**src/rtl/mul_apx_pipe.sv**
```systemverilog
// rtl/mul_apx_pipe.sv - pipelined signed multiplier with exact/approximate mode select (optional MUL_APX_BIAS_COMP_EN)
module mul_apx_pipe #(
  parameter int WIDTH  = 8,
  parameter int TRUNC  = 2,
  parameter int STAGES = 2,
  parameter int CNT_W  = 16
) (
  input  logic                 clk,
  input  logic                 rst_n,
  input  logic                 in_valid,
  output logic                 in_ready,
  input  logic [WIDTH-1:0]     in_a,
  input  logic [WIDTH-1:0]     in_b,
  input  logic                 in_exact,
  output logic                 out_valid,
  input  logic                 out_ready,
  output logic [2*WIDTH-1:0]   out_p,
  output logic                 out_exact,
  output logic [CNT_W-1:0]     out_cnt
);

  localparam int PW = 2 * WIDTH;
  localparam int H  = WIDTH / 2;

  // Clearing the low TRUNC bits of a two's complement value rounds toward -inf.
  localparam logic [WIDTH-1:0] TMASK = {WIDTH{1'b1}} << TRUNC;

`ifdef MUL_APX_BIAS_COMP_EN
  localparam int BSH = (TRUNC >= 1) ? (2 * TRUNC - 2) : 0;
  localparam logic [PW-1:0] BIAS = (TRUNC >= 1) ? (PW'(1) << BSH) : '0;
`else
  localparam logic [PW-1:0] BIAS = '0;
`endif

  logic [WIDTH-1:0] a_t, b_t;
  logic [PW-1:0]    a_ext, lo_ext, hi_ext, bias_sel, pp_lo, pp_hi;

  // Per-stage state: valid, mode bit, and two partial sums. Only stage 0 ever
  // holds a nonzero high partial sum; stage 1 folds the two together.
  logic [STAGES-1:0] v;
  logic [STAGES-1:0] s_ex;
  logic [PW-1:0]     s_lo [STAGES];
  logic [PW-1:0]     s_hi [STAGES];

  logic [STAGES:0]   go;
  logic [STAGES-1:0] adv;
  logic [STAGES-1:0] ld;
  logic [CNT_W-1:0]  cnt;

  // Operand conditioning and split partial products (A*B = A*B_lo + (A*B_hi)<<H).
  always_comb begin
    a_t      = in_exact ? in_a : (in_a & TMASK);
    b_t      = in_exact ? in_b : (in_b & TMASK);
    a_ext    = {{WIDTH{a_t[WIDTH-1]}}, a_t};
    lo_ext   = {{(PW-H){1'b0}}, b_t[H-1:0]};
    hi_ext   = {{(WIDTH+H){b_t[WIDTH-1]}}, b_t[WIDTH-1:H]};
    bias_sel = in_exact ? '0 : BIAS;
    pp_lo    = (a_ext * lo_ext) + bias_sel;
    pp_hi    = (a_ext * hi_ext) << H;
  end

  // Elastic handshake: a stage can take data if empty or draining this cycle.
  always_comb begin
    go         = '0;
    adv        = '0;
    ld         = '0;
    go[STAGES] = out_ready;
    for (int i = STAGES - 1; i >= 0; i--) begin
      adv[i] = v[i] && go[i+1];
      go[i]  = !v[i] || go[i+1];
    end
    ld[0] = in_valid && rst_n && go[0];
    for (int i = 1; i < STAGES; i++) begin
      ld[i] = adv[i-1];
    end
  end

  assign in_ready  = rst_n && go[0];
  assign out_valid = v[STAGES-1];
  assign out_p     = s_lo[STAGES-1];
  assign out_exact = s_ex[STAGES-1];
  assign out_cnt   = cnt;

  // Stage registers: valid bits track occupancy, payload moves only on load.
  always_ff @(posedge clk or negedge rst_n) begin
    if (!rst_n) begin
      v    <= '0;
      s_ex <= '0;
      for (int i = 0; i < STAGES; i++) begin
        s_lo[i] <= '0;
        s_hi[i] <= '0;
      end
    end else begin
      for (int i = 0; i < STAGES; i++) begin
        if (ld[i]) begin
          v[i] <= 1'b1;
        end else if (adv[i]) begin
          v[i] <= 1'b0;
        end
      end
      if (ld[0]) begin
        s_ex[0] <= in_exact;
        if (STAGES == 1) begin
          s_lo[0] <= pp_lo + pp_hi;
          s_hi[0] <= '0;
        end else begin
          s_lo[0] <= pp_lo;
          s_hi[0] <= pp_hi;
        end
      end
      for (int i = 1; i < STAGES; i++) begin
        if (ld[i]) begin
          s_lo[i] <= s_lo[i-1] + s_hi[i-1];
          s_hi[i] <= '0;
          s_ex[i] <= s_ex[i-1];
        end
      end
    end
  end

  // Completed-transfer counter, wraps naturally at 2^CNT_W.
  always_ff @(posedge clk or negedge rst_n) begin
    if (!rst_n) begin
      cnt <= '0;
    end else if (out_valid && out_ready) begin
      cnt <= cnt + CNT_W'(1);
    end
  end

endmodule
```
**config.mk**
```make
export PLATFORM = asap7
export DESIGN_NAME = mul_apx_pipe
export DESIGN_NICKNAME = d
export VERILOG_FILES = /design/src/rtl/mul_apx_pipe.sv
export SDC_FILE = /design/constraint.sdc
export NUM_CORES = 1
export LEC_CHECK = 0
export ABC_CLOCK_PERIOD_IN_PS = 440
export BUFFER_PORTS_ARGS = -buffer_cell BUFx2_ASAP7_75t_R
export CAP_MARGIN = 40
export CORE_ASPECT_RATIO = 1.5
export CORE_MARGIN = 1
export CORE_UTILIZATION = 55
export CORNER = BC
export DETAILED_ROUTE_END_ITERATION = 7
export PLACE_DENSITY = 0.76
export RECOVER_POWER = 25
export SETUP_SLACK_MARGIN = 5.0
export SLEW_MARGIN = 20
export SYNTH_ARGS = -nofsm -noshare
export SYNTH_HDL_FRONTEND = slang
export SYNTH_SLANG_ARGS = --single-unit
```
**constraint.sdc**
```tcl
# times in ps, capacitances in fF
create_clock -name clk -period 440 [get_ports clk]
set_input_delay 44 -clock clk [delete_from_list [all_inputs] [get_ports clk]]
set_output_delay 44 -clock clk [all_outputs]
set_load 2 [all_outputs]
```
==> results of run 1 <==
flip-flops by register name, summed over array words and instances (netlist names):
register  count
s_hi         12
out_cnt      16
out_p        16
s_lo         12
s_ex          2
v             2
Yosys cell counts (2+ instances only):
cell / count / share of area, %
INVx1: 94 / 5.3
DFFASRHQNx1: 60 / 30
XNOR2x2: 58 / 12
NAND2x1: 45 / 5.1
AND2x2: 43 / 4.9
BUFx2: 43 / 4.1
OA21x2: 37 / 4.9
FAx1: 33 / 8.7
AND3x1: 29 / 3.3
AO21x1: 27 / 3.1
NOR2x1: 21 / 2.4
MAJx2: 17 / 2.9
OR3x1: 16 / 1.8
XOR2x2: 13 / 2.7
OR2x2: 12 / 1.4
AND4x1: 8 / 1.1
AOI21x1: 7 / 1.1
OAI21x1: 7 / 1.1
OA211x2: 5 / 0.76
OR4x1: 5 / 0.66
OR5x1: 4 / 0.61
AO221x1: 2 / 0.38
OA22x2: 2 / 0.38
cell families after synthesis:
logic type	share of synthesized area (%)
buffers and inverters	9.409
AND/OR/NAND/NOR	21.34
AO/OA/AOI/OAI	13.01
other	0.05680
flip-flops	29.53
XOR/XNOR	15.01
adder cells (fa/ha/maj)	11.64
worst paths after layout:
kind | start | to | slack (ps) | cells past startpoint
worst max-delay path | in_a[1] | s_hi[29] | 44 | 17
worst min-delay path | out_ready | v[1] | 9 | 2
worst max register to register | s_lo[20] | out_p[14] | 103 | 14
worst min register to register | s_lo[19] | s_lo[19] | 41 | 1
max in group asynchronous | rst_n | out_p[3] | 328 | 3
min in group asynchronous | rst_n | out_p[12] | 23 | 2
stage by stage:
step,total power [uW],hold WS (ps)
6_report,1156,8.644
5_1_grt,1196,6.913
4_1_cts,1163,7.468
3_5_place_dp,961.3,41.30
3_3_place_gp,950.8,41.08
2_1_floorplan,890.7,27.10
power by group:
part	total [uW]	internal, uW	switching [uW]	leakage (uW)
sequential	348	289	58.9	0.00714
combinational	604	338	267	0.0436
clock	203	131	72.5	0.00195
total	1160	757	398	0.0526
cells in the final DEF (no fill, tap or decap), types with 11 or more instances in the layout:
| cell | count |
|---|---|
| AO21x1 | 27 |
| XOR2x2 | 13 |
| NOR2x1 | 21 |
| AND3x1 | 29 |
| OR2x2 | 12 |
| AND2x2 | 43 |
| OA21x2 | 37 |
| XNOR2x2 | 58 |
| TIEHIx1 | 60 |
| NAND2x1 | 45 |
| FAx1 | 33 |
| BUFx2 | 57 |
| OR3x1 | 16 |
| MAJx2 | 17 |
| INVx1 | 93 |
| DFFASRHQNx1 | 60 |
| BUFx3 | 11 |
layout make-up:
type	count	area share (%)
clock buffer	15	2.525
clock inverter	1	0.08361
inverter	94	4.732
multi-input combinational	399	53.88
sequential	60	26.09
tap	106	3.545
tie	60	3.010
timing repair buffer	69	6.137
routing by layer:
metal / vias to the layer above / GRT usage, % / routed length (um)
M6: 0 / 0 / 0
M4: 44 / 1.938 / 79
M1: 1937 / - / -
M5: 0 / 2.591 / 38
M7: - / 0 / 0
M3: 195 / 18.53 / 683
M2: 2830 / 16.08 / 415
==> impl_metrics.py, run 1 <==
metrics = {
    "clocking": {
        "clk_pin_slew_worst_paths_ps": 15,
        "post_cts_resize_count": 0,
        "cts_tree": "built",
        "cts.sink_count": 60,
        "cts_hold_buf": 0,
        "cts-htree-levels": 3,
        "cts_setup_buffers": 0,
        "clock_tree.buffer_depth": 2,
        "cts_made_buffers": 9,
        "worstSkewPairLatency_ps": 46,
        "clock_tree.root_cell": "BUFx4",
    },
    "timing": {
        "timing.final.crit_period_ps": 396.3,
        "final-hold-violation-count": 0,
        "setup_violations": 0,
        "fin_tns_setup_ps": 0,
        "worst_slew_pin_slew_ps": 137.2,
        "timing.final.max_slew_violations": 0,
        "max_freq_mhz": 2523,
        "finalClockSkew_ps": 2.804,
        "final.setup.worst_slack_ps": 43.65,
        "maxSlewHeadroom_pct": 57.12,
        "grt_setup_unrepaired": "no",
        "final.period_utilization_pct": 90.08,
    },
    "die": {
        "floorplan.initialDensity_pct": 55.99,
        "die_w_um": 11.66,
        "die_height_um": 16.49,
        "design.core.area_um2": 137.5,
        "rows": 53,
        "ioPinCount": 56,
        "dieArea_um2": 192.3,
    },
    "final_layout": {
        "finish.net_count": 747,
        "fin_util_pct": 63.39,
        "layout.area.seq_um2": 22.74,
        "stdcell_area_um2": 87.19,
        "final_instance_count_excl_fillers": 804,
        "antenna_cells_inserted": 0,
        "drive_gt1_share_pct": 39.54,
        "area_delta_synth_final_pct": 13.21,
        "filler_cell_count": 733,
        "multi_input_comb_area_um2": 46.98,
    },
    "setup_path": {
        "cp_data_required_time_ps": 471,
        "cp.buffers_inverters": 4,
        "critPathMaxStageDelay_ps": 55,
        "cpLargestDelayFamily": "adder cells",
        "critPathCaptureType": "flip-flop",
        "data_arrival_time_of_the_critical_path_ps": 428,
        "cp_cell_sequence": "BUFx2, AND3x1, FAx1, INVx1, FAx1, BUFx3, FAx1, INVx1, AOI21x1, FAx1, OR2x2, AO21x1, AND3x1, MAJx2, OAI22x1, XNOR2x2, OA21x2",
        "worst_path_max_delay_cell": "FAx1",
        "crit_start_category": "input pin",
        "crit_fanout": 10,
        "critical_setup_path_kind": "input pin to flip-flop",
        "path_common_cell": "FAx1",
    },
    "synth": {
        "sequential_element_share_of_the_synthesized_area_pct": 29.53,
        "synth_async_sr_flop_share_pct": 100.0,
        "avgSynthCellArea_um2": 0.1290,
        "synth_warnings": 1,
        "postSynthRegisterBits": 60,
        "synth_cell_type_count": 32,
        "post_synth_instance_area_um2": 77.01,
        "postSynthCellCount": 597,
        "postSynth.topFlopCell": "DFFASRHQNx1",
    },
    "global_route": {
        "globalRouteTotalUtil_pct": 8.098,
        "grt_max_degree": 33,
        "grt_pass1_vias": 4704,
        "grt_first_pass_wirelength_um": 2077,
        "remaining_overflow_grt": 0,
    },
    "pwr": {
        "irDropWorstVdd_v": 0.004437,
        "pwr_density_cell_mw_per_mm2": 13260,
        "power.leakage_uw": 0.05264,
    },
    "placed_design": {
        "finalWeightedCongestion": 0.5496,
        "placed_cells_incl_taps": 788,
        "port_buffers": 55,
        "place.detailed.hpwl_um": 1029,
        "placedInstanceArea_um2": 85.18,
        "worst_setup_slack_post_dpl_ps": -1.603,
    },
    "routing": {
        "detail_route.vias_per_cell": 6.226,
        "postRouteAntennaNets": 0,
        "initialDrtViolationCount": 120,
        "post-route-drc-count": 0,
        "routed-via-count": 5006,
        "detailedRoute.firstPassIterationCount": 4,
        "wl_per_cell_um": 1.512,
        "total_wire_length_um": 1216,
    },
    "run_status": {
        "status": "finished clean",
    },
    "min_path": {
        "holdCritPathClass": "input pin to flip-flop",
    },
    "run": {
        "max_cap_violations": 0,
    },
}
Note: power is estimated with default switching activity, not from simulation.
==> run 2: changes to the inputs <==
--- a/config.mk
+++ b/config.mk
@@ -8,15 +8,18 @@
 export ABC_CLOCK_PERIOD_IN_PS = 440
 export BUFFER_PORTS_ARGS = -buffer_cell BUFx2_ASAP7_75t_R
 export CAP_MARGIN = 40
+export CELL_PAD_IN_SITES_DETAIL_PLACEMENT = 1
+export CELL_PAD_IN_SITES_GLOBAL_PLACEMENT = 2
 export CORE_ASPECT_RATIO = 1.5
 export CORE_MARGIN = 1
-export CORE_UTILIZATION = 55
+export CORE_UTILIZATION = 36
 export CORNER = BC
+export CTS_CLUSTER_DIAMETER = 20
 export DETAILED_ROUTE_END_ITERATION = 7
 export PLACE_DENSITY = 0.76
 export RECOVER_POWER = 25
 export SETUP_SLACK_MARGIN = 5.0
-export SLEW_MARGIN = 20
+export SLEW_MARGIN = 40
 export SYNTH_ARGS = -nofsm -noshare
 export SYNTH_HDL_FRONTEND = slang
 export SYNTH_SLANG_ARGS = --single-unit
==> run 2 against run 1 <==
Die area increased by 44%. Critical path depth down 3. Flip-flop and latch count did not move. Register-to-register slack barely moved. Via count is 2.6% lower. Critical endpoint is now s_lo[26].
==> impl_metrics.py, run 2 (synthesis results as in run 1) <==
metrics = {
    "clocking": {
        "cts_setup_buffers": 0,
        "cts_made_buffers": 9,
        "post_cts_resize_count": 0,
        "clk_pin_slew_worst_paths_ps": 10,
        "clock_tree.buffer_depth": 2,
        "cts-htree-levels": 3,
        "clock_tree.root_cell": "BUFx4",
        "cts_tree": "built",
        "worstSkewPairLatency_ps": 47,
        "cts.sink_count": 60,
        "cts_hold_buf": 0,
    },
    "routing": {
        "detailedRoute.firstPassIterationCount": 2,
        "wl_per_cell_um": 1.694,
        "drt-m2-wl_um": 517,
        "total_wire_length_um": 1411,
        "postRouteAntennaNets": 0,
        "post-route-drc-count": 0,
        "initialDrtViolationCount": 79,
        "routed-via-count": 4878,
        "m4_length_um": 52,
        "route.m3.wl_um": 804,
        "detail_route.vias_per_cell": 5.856,
    },
    "setup_path": {
        "crit_fanout": 27,
        "data_arrival_time_of_the_critical_path_ps": 429,
        "critical_setup_path_kind": "input pin to flip-flop",
        "critPathMaxStageDelay_ps": 85,
        "worst_path_max_delay_cell": "FAx1",
        "crit_start_category": "input pin",
        "cp_data_required_time_ps": 471,
        "critPathCaptureType": "flip-flop",
        "cp_cell_sequence": "BUFx2, BUFx3, AND3x1, AND3x1, FAx1, INVx1, FAx1, AND2x2, OA221x2, OR2x2, MAJx2, MAJx2, XNOR2x2, OA21x2",
    },
    "pwr": {
        "pwr_density_cell_mw_per_mm2": 13550,
        "power.leakage_uw": 0.05338,
        "irDropWorstVdd_v": 0.003118,
        "report.power.total_uw": 1201,
    },
    "die": {
        "die_height_um": 19.91,
        "ioPinCount": 56,
        "dieArea_um2": 277.6,
        "design.core.area_um2": 211.7,
        "die_w_um": 13.94,
        "floorplan.initialDensity_pct": 36.38,
        "rows": 66,
    },
    "global_route": {
        "remaining_overflow_grt": 0,
        "globalRouteTotalUtil_pct": 6.462,
        "grt_pass1_vias": 5048,
        "grt_first_pass_wirelength_um": 2368,
        "grt_max_degree": 38,
    },
    "final_layout": {
        "finish.net_count": 750,
        "layout_common_cells": "93 x INVx1, 60 x DFFASRHQNx1, 60 x TIEHIx1",
        "layout_commonest_cell": "INVx1",
        "antenna_cells_inserted": 0,
        "fin_util_pct": 41.87,
        "area_delta_synth_final_pct": 15.11,
        "stdcell_area_um2": 88.65,
        "filler_cell_count": 1341,
        "drive_gt1_share_pct": 39.80,
        "layout.area.seq_um2": 22.74,
        "multi_input_comb_area_um2": 46.98,
    },
    "timing": {
        "max_freq_mhz": 2513,
        "worst_slew_pin_slew_ps": 137.9,
        "maxSlewHeadroom_pct": 56.90,
        "final-hold-violation-count": 0,
        "final.period_utilization_pct": 90.44,
        "timing.final.crit_period_ps": 398.0,
        "setup_violations": 0,
        "timing.final.max_slew_violations": 0,
        "grt_setup_unrepaired": "no",
        "finalClockSkew_ps": 2.664,
        "final.setup.worst_slack_ps": 42.04,
    },
    "placed_design": {
        "worst_setup_slack_post_dpl_ps": -4.337,
        "port_buffers": 55,
        "finalWeightedCongestion": 0.5151,
        "placedInstanceArea_um2": 86.17,
        "place.detailed.hpwl_um": 1195,
    },
    "run_status": {
        "status": "finished clean",
    },
    "run": {
        "max_cap_violations": 0,
    },
    "min_path": {
        "holdCritPathClass": "input pin to flip-flop",
    },
}
-- run 2: cell count changes in the layout (fill, tap and decap cells not counted), sizes merged --
| cell | previous run | this run |
|---|---|---|
| BUF | 84 | 86 |
| INV | 95 | 96 |
-- run 2: critical path, delay by kind of cell --
| kind | cells | cell delay, ps |
|---|---|---|
| AO/OA/AOI/OAI | 2 | 37 |
| adder cells (fa/ha/maj) | 4 | 156 |
| AND/OR/NAND/NOR | 4 | 105 |
| XOR/XNOR | 1 | 20 |
| buffers and inverters | 3 | 58 |
-- run 2: worst paths after layout --
kind | startpoint | to | slack [ps] | cells after the start
max | in_exact | s_lo[26] | 42 | 14
min | out_ready | v[1] | 9 | 2
max reg2reg | s_lo[20] | out_p[14] | 104 | 14
min reg2reg | s_lo[17] | s_lo[17] | 41 | 1
max in group asynchronous | rst_n | out_p[3] | 320 | 3
min in group asynchronous | rst_n | out_cnt[12] | 20 | 2
-- run 2: area by class of cell --
cell class | instances | area share, %
multi-input combinational | 399 | 52.99
sequential | 60 | 25.66
timing repair buffer | 72 | 6.299
inverter | 94 | 4.655
tap | 132 | 4.342
tie | 60 | 2.961
clock buffer | 14 | 2.895
clock inverter | 2 | 0.1974
-- run 2: where the power goes --
part	switching [uW]	total, uW	internal, uW	leakage, uW
Combinational	270	608	338	0.0437
Sequential	59.3	350	291	0.00714
Clock	84.0	243	159	0.00250
-- run 2: metal layers --
metal	GRT usage (%)	share of wire, %
M6	0	0
M5	1.929	2.6
M4	1.259	3.7
M2	12.61	37
M3	15.21	57
M7	0	0
-- run 2: metrics by stage --
step | setup TNS [ps] | hold slack [ps] | instances
after floorplan | 0 | 27.10 | 656
after global placement | 0 | 40.79 | 814
after detailed placement | -4.337 | 41.70 | 817
after CTS | 0 | 6.415 | 833
after global routing | 0 | 5.728 | 833
final | 0 | 8.549 | 833
==> run 3: changes to the inputs <==
--- a/config.mk
+++ b/config.mk
@@ -6,13 +6,11 @@
 export NUM_CORES = 1
 export LEC_CHECK = 0
 export ABC_CLOCK_PERIOD_IN_PS = 440
-export BUFFER_PORTS_ARGS = -buffer_cell BUFx2_ASAP7_75t_R
+export BUFFER_PORTS_ARGS = -buffer_cell BUFx3_ASAP7_75t_R
 export CAP_MARGIN = 40
-export CELL_PAD_IN_SITES_DETAIL_PLACEMENT = 1
-export CELL_PAD_IN_SITES_GLOBAL_PLACEMENT = 2
 export CORE_ASPECT_RATIO = 1.5
 export CORE_MARGIN = 1
-export CORE_UTILIZATION = 36
+export CORE_UTILIZATION = 55
 export CORNER = BC
 export CTS_CLUSTER_DIAMETER = 20
 export DETAILED_ROUTE_END_ITERATION = 7
==> run 3 against run 2 <==
Sequential share of layout area rose by 0.28 points. Setup slack gained 3.1 ps. Flip-flop and latch count stayed put. Combinational power rose by 3%. Cell area is 1.1% lower. Die area shrank 31%.
==> impl_metrics.py, run 3 (synthesis results as in run 1) <==
metrics = {
    "pwr": {
        "pwr_density_cell_mw_per_mm2": 13090,
        "irDropWorstVdd_v": 0.004827,
        "power.leakage_uw": 0.05353,
    },
    "final_layout": {
        "layout_common_cells": "93 x INVx1, 65 x BUFx3, 60 x DFFASRHQNx1, 60 x TIEHIx1, 58 x XNOR2x2",
        "antenna_cells_inserted": 0,
        "layout.area.seq_um2": 22.74,
        "filler_cell_count": 741,
        "area_delta_synth_final_pct": 13.86,
        "layout_commonest_cell": "INVx1",
        "finish.net_count": 748,
        "drive_gt1_share_pct": 39.63,
        "multi_input_comb_area_um2": 46.98,
    },
    "timing": {
        "final-hold-violation-count": 0,
        "maxSlewHeadroom_pct": 57.41,
        "setup_violations": 0,
        "finalClockSkew_ps": 3.236,
        "worst_slew_pin_slew_ps": 136.3,
        "timing.final.max_slew_violations": 0,
        "grt_setup_unrepaired": "no",
        "timing.final.crit_period_ps": 394.8,
        "fin_tns_setup_ps": 0,
        "max_freq_mhz": 2533,
        "final.period_utilization_pct": 89.73,
        "fin_hold_ws_ps": 6.219,
    },
    "setup_path": {
        "critPathCaptureType": "flip-flop",
        "data_arrival_time_of_the_critical_path_ps": 426,
        "cp_data_required_time_ps": 471,
        "crit_fanout": 28,
        "crit_start_category": "input pin",
        "critical_setup_path_kind": "input pin to flip-flop",
    },
    "die": {
        "rows": 53,
        "design.core.area_um2": 137.5,
        "die_w_um": 11.66,
        "dieArea_um2": 192.3,
        "die_height_um": 16.49,
        "floorplan.initialDensity_pct": 55.99,
        "ioPinCount": 56,
    },
    "clocking": {
        "cts_hold_buf": 0,
        "clock_tree.root_cell": "BUFx4",
        "post_cts_resize_count": 0,
        "clock_tree.buffer_depth": 2,
        "cts_made_buffers": 9,
        "cts.sink_count": 60,
        "cts_setup_buffers": 0,
        "cts-htree-levels": 3,
        "clk_pin_slew_worst_paths_ps": 15,
        "worstSkewPairLatency_ps": 46,
        "cts_tree": "built",
    },
    "routing": {
        "postRouteAntennaNets": 0,
        "total_wire_length_um": 1248,
        "routed-via-count": 4938,
        "initialDrtViolationCount": 101,
        "post-route-drc-count": 0,
        "detail_route.vias_per_cell": 6.134,
        "detailedRoute.firstPassIterationCount": 4,
        "wl_per_cell_um": 1.550,
    },
    "placed_design": {
        "place.detailed.hpwl_um": 1043,
        "finalWeightedCongestion": 0.5473,
        "port_buffers": 55,
    },
    "global_route": {
        "globalRouteTotalUtil_pct": 8.235,
        "grt_pass1_vias": 4791,
        "grt_first_pass_wirelength_um": 2116,
        "grt_max_degree": 41,
        "remaining_overflow_grt": 0,
    },
    "run_status": {
        "status": "finished clean",
    },
    "min_path": {
        "holdCritPathClass": "input pin to flip-flop",
    },
    "run": {
        "max_cap_violations": 0,
    },
}
-- run 3: layer usage --
metal	vias up	GRT usage [%]	routed length, um
M4	30	1.896	90
M5	0	2.224	32
M2	2769	15.79	399
M6	0	0	0
M7	-	0	0
M3	198	19.66	726
M1	1941	-	-
-- run 3: power by group --
group | leakage [uW] | switching, uW | internal [uW]
Clock | 0.00154 | 74.2 | 99.7
Sequential | 0.00714 | 59.4 | 289
Combinational | 0.0449 | 270 | 355
Total | 0.0535 | 403 | 744
-- run 3: path summary, 6_finish.rpt --
check / startpoint / endpoint / slack [ps] / cells after the start
setup / recovery: in_exact / s_lo[26] / 45 / 14
hold / removal: out_ready / v[1] / 6 / 2
setup reg to reg: s_lo[20] / out_p[14] / 102 / 14
hold reg to reg: s_lo[19] / s_lo[19] / 41 / 1
max in group asynchronous: rst_n / out_p[10] / 326 / 3
min in group asynchronous: rst_n / out_p[13] / 22 / 2
-- run 3: worst max-delay path, cell delays in order --
cell and delay, ps:
BUFx3 11, BUFx3 28, AND3x1 29, AND3x1 24, FAx1 30, INVx1 14, FAx1 86, AND2x2 33
OA221x2 22, OR2x2 19, MAJx2 21, MAJx2 20, XNOR2x2 20, OA21x2 14
-- run 3: final cells by class --
| type | count | share of cell area (%) |
|---|---|---|
| multi-input cells | 399 | 53.58 |
| inverters | 94 | 4.706 |
| repair buffers | 70 | 7.067 |
| tie cells | 60 | 2.993 |
| clock inverters | 2 | 0.1995 |
| flip-flops and latches | 60 | 25.94 |
| well taps | 106 | 3.525 |
| clock buffers | 14 | 1.995 |
-- run 3: metrics by stage --
step	util (%)	cells	instance area, um^2	power, uW	setup WS (ps)
final	63.75	805	87.68	1148	45.18
after global routing	63.75	805	87.68	1187	36.21
after CTS	63.95	805	87.96	1155	48.50
after detailed placement	62.55	789	86.04	981.7	1.720
after global placement	62.11	786	85.42	970.6	7.269
after floorplan	-	656	80.18	890.7	2.270
